===== src/rtl/instr_fetch.sv =====
// instr_fetch: PhilosophyV instruction fetch stage, directly upstream of
// instr_decoder. Owns the program counter, issues word requests to
// instruction memory, buffers returned words in an in-order queue and hands
// them to the decoder over a valid/ready handshake. A redirect flushes the
// queue and marks every response still in flight for silent discard.
//
// Build option: define FETCH_BYPASS_EN to let a response go straight to the
// decoder when the queue is empty (0-cycle response-to-output latency).
// Without it every word passes through the queue and the output ports are
// driven from registers only.
module instr_fetch #(
  parameter int unsigned  N        = 32,
  parameter logic [N-1:0] RESET_PC = '0,
  parameter int unsigned  QDEPTH   = 2
) (
  input  logic         clk,
  input  logic         rst_n,
  output logic         imem_req,
  output logic [N-1:0] imem_addr,
  input  logic         imem_gnt,
  input  logic         imem_rvalid,
  input  logic [N-1:0] imem_rdata,
  input  logic         redirect,
  input  logic [N-1:0] redirect_pc,
  output logic         out_valid,
  input  logic         out_ready,
  output logic [N-1:0] out_instr,
  output logic [N-1:0] out_pc
);

  localparam int unsigned AW = (QDEPTH > 1) ? $clog2(QDEPTH) : 1;
  localparam int unsigned CW = AW + 1;

  localparam logic [CW:0]  QD_LIM = (CW + 1)'(QDEPTH);
  localparam logic [N-1:0] NOP    = N'(32'h0000_0013);
  localparam logic [N-1:0] PC_RST = {RESET_PC[N-1:2], 2'b00};

  // Fetch queue: instruction word and its address, written at wr_ptr.
  logic [N-1:0]  q_instr [QDEPTH];
  logic [N-1:0]  q_pc    [QDEPTH];
  logic [AW-1:0] wr_ptr;
  logic [AW-1:0] rd_ptr;
  logic [CW-1:0] count;

  // Address of every granted request, consumed in order by the responses.
  logic [N-1:0]  rpc_mem [QDEPTH];
  logic [AW-1:0] rpc_wr;
  logic [AW-1:0] rpc_rd;

  logic [N-1:0]  pc;
  logic [N-1:0]  last_pc;
  logic [CW-1:0] pend;
  logic [CW-1:0] kill;
  logic          req_en;

  logic [CW:0]   occupancy;
  logic          grant;
  logic          rsp_ok;
  logic          rsp_drop;
  logic          rsp_keep;
  logic [CW-1:0] pend_dec;
  logic          q_push;
  logic          q_pop;
  logic [N-1:0]  rsp_pc;
  logic          bypass_take;
  logic          unused_bits;

  // Low address bits of the redirect target are discarded by design.
  assign unused_bits = ^redirect_pc[1:0];

  // Requests are capped so every granted word is guaranteed a queue slot.
  assign occupancy = {1'b0, count} + {1'b0, pend};
  assign imem_req  = req_en && !redirect && (occupancy < QD_LIM);
  assign imem_addr = pc;
  assign grant     = imem_req && imem_gnt;

  // A response with nothing pending is a protocol error and is ignored.
  assign rsp_ok   = imem_rvalid && (pend != '0);
  assign rsp_drop = rsp_ok && (kill != '0);
  assign rsp_keep = rsp_ok && (kill == '0);
  assign pend_dec = rsp_ok ? (pend - CW'(1)) : pend;
  assign rsp_pc   = rpc_mem[rpc_rd];

  assign q_pop  = (count != '0) && out_ready;
  assign q_push = rsp_keep && !redirect && !bypass_take;

`ifdef FETCH_BYPASS_EN
  logic bypass_hit;

  // The word skips the queue only when nothing older is waiting ahead of it.
  assign bypass_hit  = rsp_keep && !redirect && (count == '0);
  assign bypass_take = bypass_hit && out_ready;
`else
  assign bypass_take = 1'b0;
`endif

  // Control state: pc, queue pointers/count, pending and kill counters.
  always_ff @(posedge clk or negedge rst_n) begin
    if (!rst_n) begin
      pc      <= PC_RST;
      last_pc <= PC_RST;
      wr_ptr  <= '0;
      rd_ptr  <= '0;
      count   <= '0;
      rpc_wr  <= '0;
      rpc_rd  <= '0;
      pend    <= '0;
      kill    <= '0;
      req_en  <= 1'b0;
    end else begin
      req_en <= 1'b1;

      if (out_valid) begin
        last_pc <= out_pc;
      end

      // The address FIFO tracks every granted request, killed or not, so it
      // stays aligned with the in-order response stream across redirects.
      if (grant) begin
        rpc_wr <= rpc_wr + AW'(1);
      end
      if (rsp_ok) begin
        rpc_rd <= rpc_rd + AW'(1);
      end

      if (grant && !rsp_ok) begin
        pend <= pend + CW'(1);
      end else if (!grant && rsp_ok) begin
        pend <= pend - CW'(1);
      end

      if (redirect) begin
        pc     <= {redirect_pc[N-1:2], 2'b00};
        wr_ptr <= '0;
        rd_ptr <= '0;
        count  <= '0;
        // Everything still outstanding after this cycle belongs to the old
        // path; already-killed responses are a subset of pend, not extra.
        kill   <= pend_dec;
      end else begin
        if (grant) begin
          pc <= pc + N'(4);
        end
        if (rsp_drop) begin
          kill <= kill - CW'(1);
        end
        if (q_push) begin
          wr_ptr <= wr_ptr + AW'(1);
        end
        if (q_pop) begin
          rd_ptr <= rd_ptr + AW'(1);
        end
        case ({q_push, q_pop})
          2'b10:   count <= count + CW'(1);
          2'b01:   count <= count - CW'(1);
          default: ;
        endcase
      end
    end
  end

  // Storage arrays carry no reset; validity is tracked by the pointers.
  always_ff @(posedge clk) begin
    if (q_push) begin
      q_instr[wr_ptr] <= imem_rdata;
      q_pc[wr_ptr]    <= rsp_pc;
    end
    if (grant) begin
      rpc_mem[rpc_wr] <= pc;
    end
  end

  // Decoder-facing outputs: queue head, or NOP with the last pc held.
  always_comb begin
    out_valid = 1'b0;
    out_instr = NOP;
    out_pc    = last_pc;
    if (count != '0) begin
      out_valid = 1'b1;
      out_instr = q_instr[rd_ptr];
      out_pc    = q_pc[rd_ptr];
    end
`ifdef FETCH_BYPASS_EN
    else if (bypass_hit) begin
      out_valid = 1'b1;
      out_instr = imem_rdata;
      out_pc    = rsp_pc;
    end
`endif
  end

`ifndef SYNTHESIS
  a_rvalid_needs_pend: assert property (
    @(posedge clk) disable iff (!rst_n) imem_rvalid |-> (pend != '0)
  ) else $error("instr_fetch: imem_rvalid with no pending request");
`endif

endmodule


===== config.mk =====
export PLATFORM = asap7
export DESIGN_NAME = instr_fetch
export DESIGN_NICKNAME = d
export VERILOG_FILES = /design/src/rtl/instr_fetch.sv
export SDC_FILE = /design/constraint.sdc
export NUM_CORES = 1
export LEC_CHECK = 0
export BUFFER_PORTS_ARGS = -buffer_cell BUFx2_ASAP7_75t_R
export CAP_MARGIN = 30
export CORE_ASPECT_RATIO = 0.6
export CORE_MARGIN = 1
export CORE_UTILIZATION = 63
export CORNER = TC
export DETAILED_ROUTE_END_ITERATION = 10
export GPL_TIMING_DRIVEN = 0
export PLACE_DENSITY_LB_ADDON = 0.2
export SLEW_MARGIN = 40
export SYNTH_ARGS = -nofsm -noshare
export SYNTH_HDL_FRONTEND = slang
export SYNTH_SLANG_ARGS = --single-unit

===== constraint.sdc =====
# times in ps, capacitances in fF
create_clock -name clk -period 875 [get_ports clk]
set_input_delay 87.5 -clock clk [delete_from_list [all_inputs] [get_ports clk]]
set_output_delay 87.5 -clock clk [all_outputs]
set_load 1 [all_outputs]

Word level (Yosys, flattened, before mapping) --
Memory sizes are Yosys's and may differ from the RTL's. Cells that the tools add are included.
Storage, ports and cells: RAM bits 192, logic and storage cells 70, register bits after elaboration 75, memories 3, output and inout port bits 98, bits of input ports 70
Cells by class: eq/ne operators 2, add/sub/neg operators 11, muxes and demuxes 20, reductions and logical operators 23, order comparisons 1
Memory list:
- q_instr | depth 2, width 32, rd ports 1, clocked after memory_dff 0, wr ports 1, line 39 | logic [N-1:0] q_instr [QDEPTH];
- q_pc | depth 2, width 32, rd ports 1, clocked after memory_dff 0, wr ports 1, line 40 | logic [N-1:0] q_pc [QDEPTH];
- rpc_mem | depth 2, width 32, rd ports 1, clocked after memory_dff 0, wr ports 1, line 46 | logic [N-1:0] rpc_mem [QDEPTH];
Operators with widths (number):
- $mux W32 | 4
- $add A32 B3 Y32 const B | 1
- $reduce_bool A2 Y1 | 8
- $mux W2 | 6
- $logic_and A1 B1 Y1 | 10
- $mux W1 | 9
- $sub A2 B1 Y2 const B | 3
- $add A1 B1 Y1 const B | 4
- $add A2 B1 Y2 const B | 2
- $pmux W2 S2 | 1
- $add A2 B2 Y3 | 1
- $logic_not A1 Y1 | 3
- $lt A3 B2 Y1 const B | 1
- $reduce_bool A3 Y1 | 1
- $eq A2 B1 Y1 const B | 1
- $eq A2 B2 Y1 const B | 1
- $logic_not A2 Y1 | 1

Longest topological paths before layout --
Gate-level depths: netlist (run 1).
word-level depth 8, mapped depth 7, mapped depth without buffers 5

Worst setup path after synthesis (run 1) --
OpenSTA, ideal clock, no wires.
path kind input to register, start in redirect, end mem q_instr[0][11], data required time 855.0 ps, path slack 529.1 ps, stages 7, setup time 20.0 ps, data arrival time 325.8 ps, path through BUFx2 INVx1 AND5x1 AND2x2 BUFx3 BUFx2 AO21x1
On the way: longest elaborated chain between the ends 4
RTL lines:
- from (decl) | line 23 | input logic redirect,
- $logic_not A1 Y1 | line 85 | assign q_push = rsp_keep && !redirect && !bypass_take;
- $logic_and A1 B1 Y1 | line 85
- $mux W1 | line 164 | if (q_push) begin
- $mux W1 (not written as such) | line 165 | q_instr[wr_ptr] <= imem_rdata;
- to (decl) | line 39
Every way passes these cells.

Worst setup path in the final report (run 1) --
start reg count[0], end out out_pc[31]
On the way: longest elaborated chain between the ends 2
RTL lines:
- from (decl) | line 43 | logic [CW-1:0] count;
- from (signal assigned) | line 154 | 2'b10: count <= count + CW'(1);
- from (signal assigned) | line 155 | 2'b01: count <= count - CW'(1);
- $reduce_bool A2 Y1 | line 178 | if (count != '0) begin
- $mux W32 | line 178
- to (decl) | line 28 | output logic [N-1:0] out_pc
Every way passes these cells.

==> results.md, run 1 <==
- Worst Setup Start Kind: register
- Delay-heaviest family, CP: buffers and inverters
- Nets: 1594
- Crit path max fanout: 10
- Register area share after synthesis: 0.4713
- Filler Cell Count: 1396
- CTS max path bufs: 3
- Non-filler cells, final: 1626
- Critical path, cell by cell: BUFx2, NAND2x1, BUFx2, BUFx2, OAI21x1, BUFx2
- Mapped cell area: 172.6 um^2
- Total congestion overflow: 0
- Rel. slew slack: 0.7632
- Share of post-route cells with drive strength above 1: 0.3172
- CTS Root Cell: BUFx8
- Worst Path Class, Setup: reg2out
- First-pass GRT wire length: 5963 um
- Worst Max-Slew Pin Slew: 75.76 ps
- Hold Vio Cnt, Final: 0
- Class of the worst hold path: in2async
- P_leak: 156.9 nW
- Switching pwr: 0.4216 mW
- Slew Viols, Final: 0
- PostCTS Resize Cnt: 0
- Sink Count: 257
- Area Overhead vs Synth: 14.04%
- Sequential cell fraction of total power: 0.493
- Syn Inst Count: 1269
- Status: finished clean
- Vias: 12890
- CP Data Arrival Time: 367 ps
- Switch share: 0.3054
- Logic pwr share: 0.330
- Final GP Congestion: 0.5896
- Vias per std cell: 7.927
- Worst path buffer plus inverter count: 4
- Synth Area per Inst: 0.1360 um^2
- WL final: 3899 um
- Port buffer count: 162
- Internal power: 0.9587 mW
- Crit Reg-Reg Startpoint: pend[0]
- Library cells used by synthesis: 34
- Pwr/cell area: 7016 nW/um^2
- CTS H-tree lvls: 1
- Die width: 23.37 um
- Clock latency on the worst-skew pair: 85 ps
- Setup WS post-layout: 420.4 ps
- Die area: 346.2 um^2
- CTS tree: done
- Drt wl/cell: 2.398 um
- Vias in the first global route: 11510
- Largest net degree at the start of global routing: 35
- Antenna-violating nets left: 0
- VDD IR max: 4.110 mV
- Max frequency: 2.199 GHz
- Biggest cell delay along the critical path: 57 ps
- Dpl hpwl: 2905 um
- Drc violations: 0
- Final Power: 1.380 mW
- Ports: 168
- Initial DRT Pass Iterations: 4
- CTS buffer count: 14
- Setup crit end kind: output pin
- Async SR Flop Fraction: 0.2840
- Clock Pin Slew Worst Setup and Hold Paths: 20 ps
- Yosys reg bits: 257
- Top FF cell, synth: DFFHQNx1
- Final instance area: 196.8 um^2
- Worst r2r path cells: 7
- Worst R2R End: q_pc[1][4]
- Placed cell areas: 191.0 um^2
- Synth warnings: 1
- Hold Slack: 17.26 ps
- Clock power share: 0.177
- TNS Setup: 0 ps
- RSZ-0062 raised after global routing: no
- Site row count: 47
- Pre-CTS WS: 479.1 ps
- MaxCap Viol Count: 0
- Die Height: 14.82 um
- Placeable Area: 270.7 um^2
- Setup Viol. Count Final: 0
- Final Util: 0.7270
- # diodes: 0
- Tot GR Track Use: 0.1345
- Fin crit share: 0.5196
- R2R setup slack: 514 ps
- Minimum clock period: 454.7 ps
- Drt initial violations: 415
- Placed insts: 1601
- Most frequent CP cell: BUFx2
- Worst Clk Skew: 9.235 ps
- Required time of the critical path: 788 ps
- Initial core utilization: 0.6375
- Slowest cell on crit path: DFFASRHQNx1
-- cells in the final DEF (no fill, tap or decap), types with 5 or more instances in the layout --
master	n
BUFx2	258
AO21x1	166
DFFHQNx1	184
AO221x1	36
OR2x2	10
DFFASRHQNx1	73
BUFx16f	14
AO32x1	15
OA211x2	34
OR3x1	47
INVx1	111
TIEHIx1	74
OAI21x1	63
NAND2x1	97
NOR2x1	138
OA21x2	97
AND2x2	45
OR4x1	14
NOR3x1	5
XNOR2x2	7
-- layer usage --
layer	vias up	wire length (um)	global-route usage	part of all wire
M1	4730	-	-	-
M2	6919	1449	0.3528	0.37
M3	1065	1676	0.2409	0.43
M4	173	623	0.04596	0.16
M5	3	146	0.02293	0.037
M6	0	3	0	0.00077
M7	-	0	0	0
-- sequential cells by signal (all words and copies together), names as in the netlist --
register   cells
count          2
imem_addr     30
kill           2
last_pc       32
pend           2
q_instr       64
q_pc          60
rd_ptr         1
req_en         1
rpc_mem       60
rpc_rd         1
rpc_wr         1
wr_ptr         1
-- layout make-up --
class,instances,area [um^2],area share
Clock inverter,3,0.5540,0.002816
Inverter,111,4.855,0.02467
Clock buffer,21,5.132,0.02608
Timing Repair Buffer,165,12.55,0.06380
Multi-Input combinational cell,802,79.11,0.4020
Sequential cell,257,81.33,0.4133
Buffer,97,7.173,0.03646
Tie cell,76,3.324,0.01689
Tap cell,94,2.741,0.01393
-- synthesized netlist by cell type (5+ instances only) --
library cell  number  area (um^2)
AND2x2            45        3.937
OR4x1             14        1.429
OAI21x1           63        7.348
DFFHQNx1         184        53.65
NOR3x1             5       0.8019
NAND2x1           97        8.486
BUFx2             94        6.853
AO32x1            15        1.750
OR3x1             47        4.112
AO21x1           166        14.52
XNOR2x2            7        1.123
OA21x2            97        9.900
OR2x2             10       0.8748
OA211x2           34        3.966
NOR2x1           138        12.07
INVx1            111        4.855
AO221x1           36        5.249
DFFASRHQNx1       73        27.67
-- how the worst max path moves through the flow --
stage / startpoint / endpoint / slack, ps / cells after the start
final: count[0] / out_pc[31] / 420 / 6
after global routing: count[0] / out_pc[31] / 406 / 6
after CTS: count[0] / out_pc[31] / 424 / 6
after detailed placement: redirect / q_instr[1][6] / 479 / 7
after global placement: redirect / q_instr[0][11] / 481 / 7
after floorplan: redirect / q_instr[0][11] / 529 / 7
-- what timing repair did --
action	in CTS	in global routing
setup endpoints to repair	0	0
hold endpoints to repair	0	2
hold buffers	0	1
setup buffers	0	0
-- cells by family (layout without fill, tap and decap cells) --
family / count (synthesis) / in the layout / share of synthesized area
AOI/OAI and AO/OA: 424 / 424 / 0.2589
xor gates and xnor gates: 7 / 7 / 0.006506
DFF: 257 / 257 / 0.4713
buffers and inverters: 208 / 397 / 0.06971
other: 2 / 76 / 0.0005070
and+or+nand+nor: 371 / 371 / 0.1931
-- power groups by stage --
stage / clock network, mW / logic (mW) / registers, mW
floorplan: 0 / 0.374 / 0.682
global placement: 0 / 0.446 / 0.690
detailed placement: 0 / 0.453 / 0.692
CTS: 0.244 / 0.456 / 0.681
global route: 0.253 / 0.479 / 0.688
finish: 0.244 / 0.456 / 0.681
No activity file was read; power rests on OpenSTA's default activity.
==> run 2: changes to the inputs <==
Settings changed: CORE_UTILIZATION 63 to 59.
Clock period 875 ps to 480 ps, I/O delays scaled along.
==> results.md, run 2 (same netlist as run 1, synthesis figures left out) <==
- Worst Path Class, Setup: reg2out
- Pre-CTS WS: 120.4 ps
- Pwr/cell area: 12580 nW/um^2
- Sequential cell fraction of total power: 0.491
- Largest net degree at the start of global routing: 33
- Share of post-route cells with drive strength above 1: 0.3413
- Switching pwr: 0.7646 mW
- CTS max path bufs: 3
- Most common cell after layout, fill and taps aside: BUFx2
- Site row count: 48
- Hold Vio Cnt, Final: 0
- Max reg flops: 64
- Initial DRT Pass Iterations: 6
- Worst Clk Skew: 8.902 ps
- Setup Viol. Count Final: 0
- Worst r2r path cells: 7
- Critical path, cell by cell: BUFx2, NAND2x1, BUFx2, BUFx2, OAI21x1, BUFx2
- Area Overhead vs Synth: 16.32%
- Switch share: 0.3027
- Worst Max-Slew Pin Slew: 80.24 ps
- CP Launch Point: count[0]
- Drc violations: 0
- Die area: 367.1 um^2
- Most frequent cells in the layout: BUFx2 (315), DFFHQNx1 (184), AO21x1 (166), NOR2x1 (138), INVx1 (111)
- Slowest cell on crit path: DFFASRHQNx1
- Biggest cell delay along the critical path: 57 ps
- Final GP Congestion: 0.5904
- Drt wl/cell: 2.347 um
- # diodes: 0
- Internal power: 1.761 mW
- CP Capture Point: out_pc[6]
- Minimum clock period: 415.7 ps
- Most frequent CP cell: BUFx2
- Drt initial violations: 375
- CP Data Arrival Time: 368 ps
- First-pass GRT wire length: 6023 um
- R2R setup slack: 122 ps
- Status: finished clean
- CTS Root Cell: BUFx8
- Non-filler cells, final: 1684
- Slew Viols, Final: 0
- CTS H-tree lvls: 1
- Worst path buffer plus inverter count: 4
- Rel. slew slack: 0.7493
- Fin crit share: 0.8660
- Clock power share: 0.177
- Setup WS post-layout: 64.33 ps
- Dpl hpwl: 2925 um
- Setup crit end kind: output pin
- Max frequency: 2.406 GHz
- Final Util: 0.7029
- Sink Count: 257
- Antenna-violating nets left: 0
- Initial core utilization: 0.6043
- Clock latency on the worst-skew pair: 85 ps
- Crit Reg-Reg Startpoint: pend[0]
- Vias: 13200
- Biggest regs: q_instr: 64 flops, q_pc: 60 flops, rpc_mem: 60 flops
- Nets: 1650
- CTS tree: done
- VDD IR max: 6.988 mV
- Critical path depth: 6
- Die width: 24.08 um
- MaxCap Viol Count: 0
- Class of the worst hold path: in2reg
- Worst R2R End: q_pc[1][17]
- Hold Slack: 1.397 ps
- Placeable Area: 285.5 um^2
- WL final: 3952 um
- P_leak: 160.8 nW
- Tot GR Track Use: 0.1268
- CTS buffer count: 14
- Post-CTS Setup Bufs: 0
- Vias in the first global route: 11770
- Clock Pin Slew Worst Setup and Hold Paths: 18 ps
- Worst Setup Start Kind: register
- TNS Setup: 0 ps
- RSZ-0062 raised after global routing: no
- Delay-heaviest family, CP: buffers and inverters
- PostCTS Resize Cnt: 0
- Required time of the critical path: 432 ps
- Port buffer count: 162
- Die Height: 15.25 um
- Ports: 168
- Vias per std cell: 7.841
- Crit path max fanout: 10
- Biggest register: q_instr
- Placed insts: 1603
- Total congestion overflow: 0
- Logic pwr share: 0.333
[run 2: changes by cell type in the layout (fill, tap and decap cells not counted), sizes merged]
| cell | change |
|---|---|
| BUF | +58 |
| INV | -1 |
| CKINVDC | -1 |
[run 2: worst min path at each step]
stage / from / end / depth (start not counted)
after floorplan: rst_n / count[0] / 0
after global placement: last_pc[6] / last_pc[6] / 1
after detailed placement: rst_n / imem_addr[9] / 1
after CTS: redirect_pc[27] / imem_addr[27] / 3
after global routing: redirect_pc[7] / imem_addr[7] / 3
final: redirect_pc[6] / imem_addr[6] / 3
[run 2: power by group through the flow]
stage          sequential, mW  combinational (mW)  clock, mW
2_1_floorplan            1.24               0.681          0
3_3_place_gp             1.26               0.816          0
3_5_place_dp             1.26               0.827          0
4_1_cts                  1.24               0.838      0.446
5_1_grt                  1.25               0.883      0.461
6_report                 1.24               0.840      0.446
[run 2: per-stage QoR]
stage | power [mW] | cell area (um^2)
floorplan | 1.924 | 175.8
global placement | 2.073 | 190.4
detailed placement | 2.088 | 191.1
CTS | 2.525 | 200.2
global route | 2.599 | 200.7
finish | 2.526 | 200.7
[run 2: layout make-up]
| class | instances | area [um^2] |
|---|---|---|
| Buffer | 97 | 7.173 |
| Clock buffer | 23 | 5.409 |
| Fill cell | 1520 | 84.83 |
| Tap cell | 96 | 2.799 |
| Multi-Input combinational cell | 802 | 79.11 |
| Tie cell | 76 | 3.324 |
| Clock inverter | 1 | 0.07290 |
| Sequential cell | 257 | 81.33 |
| Timing Repair Buffer | 221 | 16.64 |
| Inverter | 111 | 4.855 |
[run 2: repair_timing]
action,CTS,global route
endpoints found under the hold margin,92,7
hold buffers,50,7
endpoints found under the setup margin,0,0
[run 2: metal layers]
layer	GRT usage	share of wire	wire length, um	vias up
M7	0	0	0	-
M6	0	0	0	0
M5	0.02231	0.034	134	0
M4	0.03732	0.15	612	162
M3	0.2339	0.43	1718	1128
M2	0.3284	0.38	1487	7072
M1	-	-	-	4842
[run 2: worst min-delay path: stages]
cell	delay [ps]
BUFx2	15
AO32x1	18
AO21x1	18
==> run 3: changes to the inputs <==
Settings changed: BUFFER_PORTS_ARGS -buffer_cell BUFx2_ASAP7_75t_R to default, CORE_UTILIZATION 59 to 63, DONT_BUFFER_PORTS from default to 1.
==> results.md, run 3 (same netlist as run 1, synthesis figures left out) <==
- Nets: 1594
- Dpl hpwl: 2840 um
- Final Power: 2.520 mW
- Tot GR Track Use: 0.1388
- # diodes: 0
- Worst Setup Start Kind: register
- Placeable Area: 270.7 um^2
- Minimum clock period: 393.3 ps
- Initial core utilization: 0.6375
- Drt initial violations: 398
- Die width: 23.37 um
- Antenna-violating nets left: 0
- Die Height: 14.82 um
- Placed insts: 1437
- Crit path max fanout: 10
- Status: finished clean
- Cts hold-fix bufs: 158
- Worst Max-Slew Pin Slew: 180.0 ps
- MaxCap Viol Count: 0
- WL final: 3979 um
- Initial DRT Pass Iterations: 6
- Non-filler cells, final: 1626
- CTS tree: done
- Drc violations: 0
- Die area: 346.2 um^2
- Post-CTS Setup Bufs: 0
- RSZ-0062 raised after global routing: no
- CTS H-tree lvls: 1
- Port buffer count: 0
- Share of post-route cells with drive strength above 1: 0.3172
- CTS buffer count: 14
- Hold Slack: 1.833 ps
- Vias per std cell: 7.983
- Drt wl/cell: 2.447 um
- Clock latency on the worst-skew pair: 85 ps
- Vias in the first global route: 11510
- Biggest register: q_instr
- First-pass GRT wire length: 6110 um
- Largest net degree at the start of global routing: 38
- Max frequency: 2.543 GHz
- Class of the worst hold path: in2reg
- Required time of the critical path: 432 ps
- Most common cell after layout, fill and taps aside: BUFx2
- VDD IR max: 6.436 mV
- Worst Clk Skew: 8.839 ps
- Vias: 12980
- CP Data Arrival Time: 345 ps
- Ports: 168
- TNS Setup: 0 ps
- Pre-CTS WS: 122.4 ps
- Final GP Congestion: 0.5857
- Worst Path Class, Setup: reg2out
- Most frequent cells in the layout: BUFx2 (258), DFFHQNx1 (184), AO21x1 (166), NOR2x1 (138), INVx1 (111)
- Site row count: 47
- Rel. slew slack: 0.4374
- Hold Vio Cnt, Final: 0
- Total congestion overflow: 0
- Max reg flops: 64
- Sink Count: 257
- Slew Viols, Final: 0
- Clock Pin Slew Worst Setup and Hold Paths: 20 ps
- Setup crit end kind: output pin
- CTS max path bufs: 3
- P_leak: 155.3 nW
- Pwr/cell area: 12820 nW/um^2
- Biggest regs: q_instr: 64 flops, q_pc: 60 flops, rpc_mem: 60 flops
- CTS Root Cell: BUFx8
- Setup Viol. Count Final: 0
- Fin crit share: 0.8194
- Setup WS post-layout: 86.69 ps
- Area Overhead vs Synth: 13.90%
## run 3: cell count changes in the layout (fill, tap and decap cells not counted), moves of 2 or more
| cell | change |
|---|---|
| BUFx16f | -2 |
| INVx3 | +2 |
| INVx5 | +2 |
| BUFx2 | -57 |
## run 3: where the power goes
part | leakage [nW] | internal [mW] | switching (mW) | total, mW
registers | 54.2 | 1.05 | 0.187 | 1.24
logic | 92.4 | 0.459 | 0.361 | 0.820
clock network | 8.64 | 0.233 | 0.226 | 0.459
## run 3: per-layer routing
metal	wire length, um	part of all wire	up-vias	global-route usage
M3	1720	0.43	1147	0.2526
M5	137	0.034	0	0.01955
M6	0	0	0	0
M1	-	-	4730	-
M2	1455	0.37	6926	0.3558
M4	665	0.17	177	0.05477
M7	0	0	-	0
## run 3: worst max-delay path, stage by stage (launching register included)
cell,delay [ps]
DFFASRHQNx1,56
BUFx2,35
NAND2x1,48
BUFx2,48
BUFx2,49
OAI21x1,20
## run 3: path summary, 6_finish.rpt
path	startpoint	to	slack [ps]	cells past startpoint
max	count[1]	out_pc[31]	87	5
min	imem_rdata[5]	q_instr[0][5]	2	3
max reg2reg	pend[0]	q_instr[0][17]	105	8
min reg2reg	last_pc[9]	last_pc[9]	59	1
max in group asynchronous	rst_n	imem_addr[3]	355	5
min in group asynchronous	rst_n	last_pc[27]	17	4
## run 3: per-stage QoR
step	cell area [um^2]	util
final	196.5	0.7261
after global routing	196.5	0.7261
after CTS	196.0	0.7242
after detailed placement	178.5	0.6596
after global placement	178.5	0.6596
after floorplan	175.8	-
## run 3: final cells by class
cell class              count  area, um^2
fillers                  1366       74.14
multi-input cells         802       79.11
clock inverters             6      0.7436
repair buffers            165       12.13
flip-flops and latches    257       81.33
tie cells                  76       3.324
plain buffers              97       7.173
clock buffers              18       5.132
inverters                 111       4.855
well taps                  94       2.741
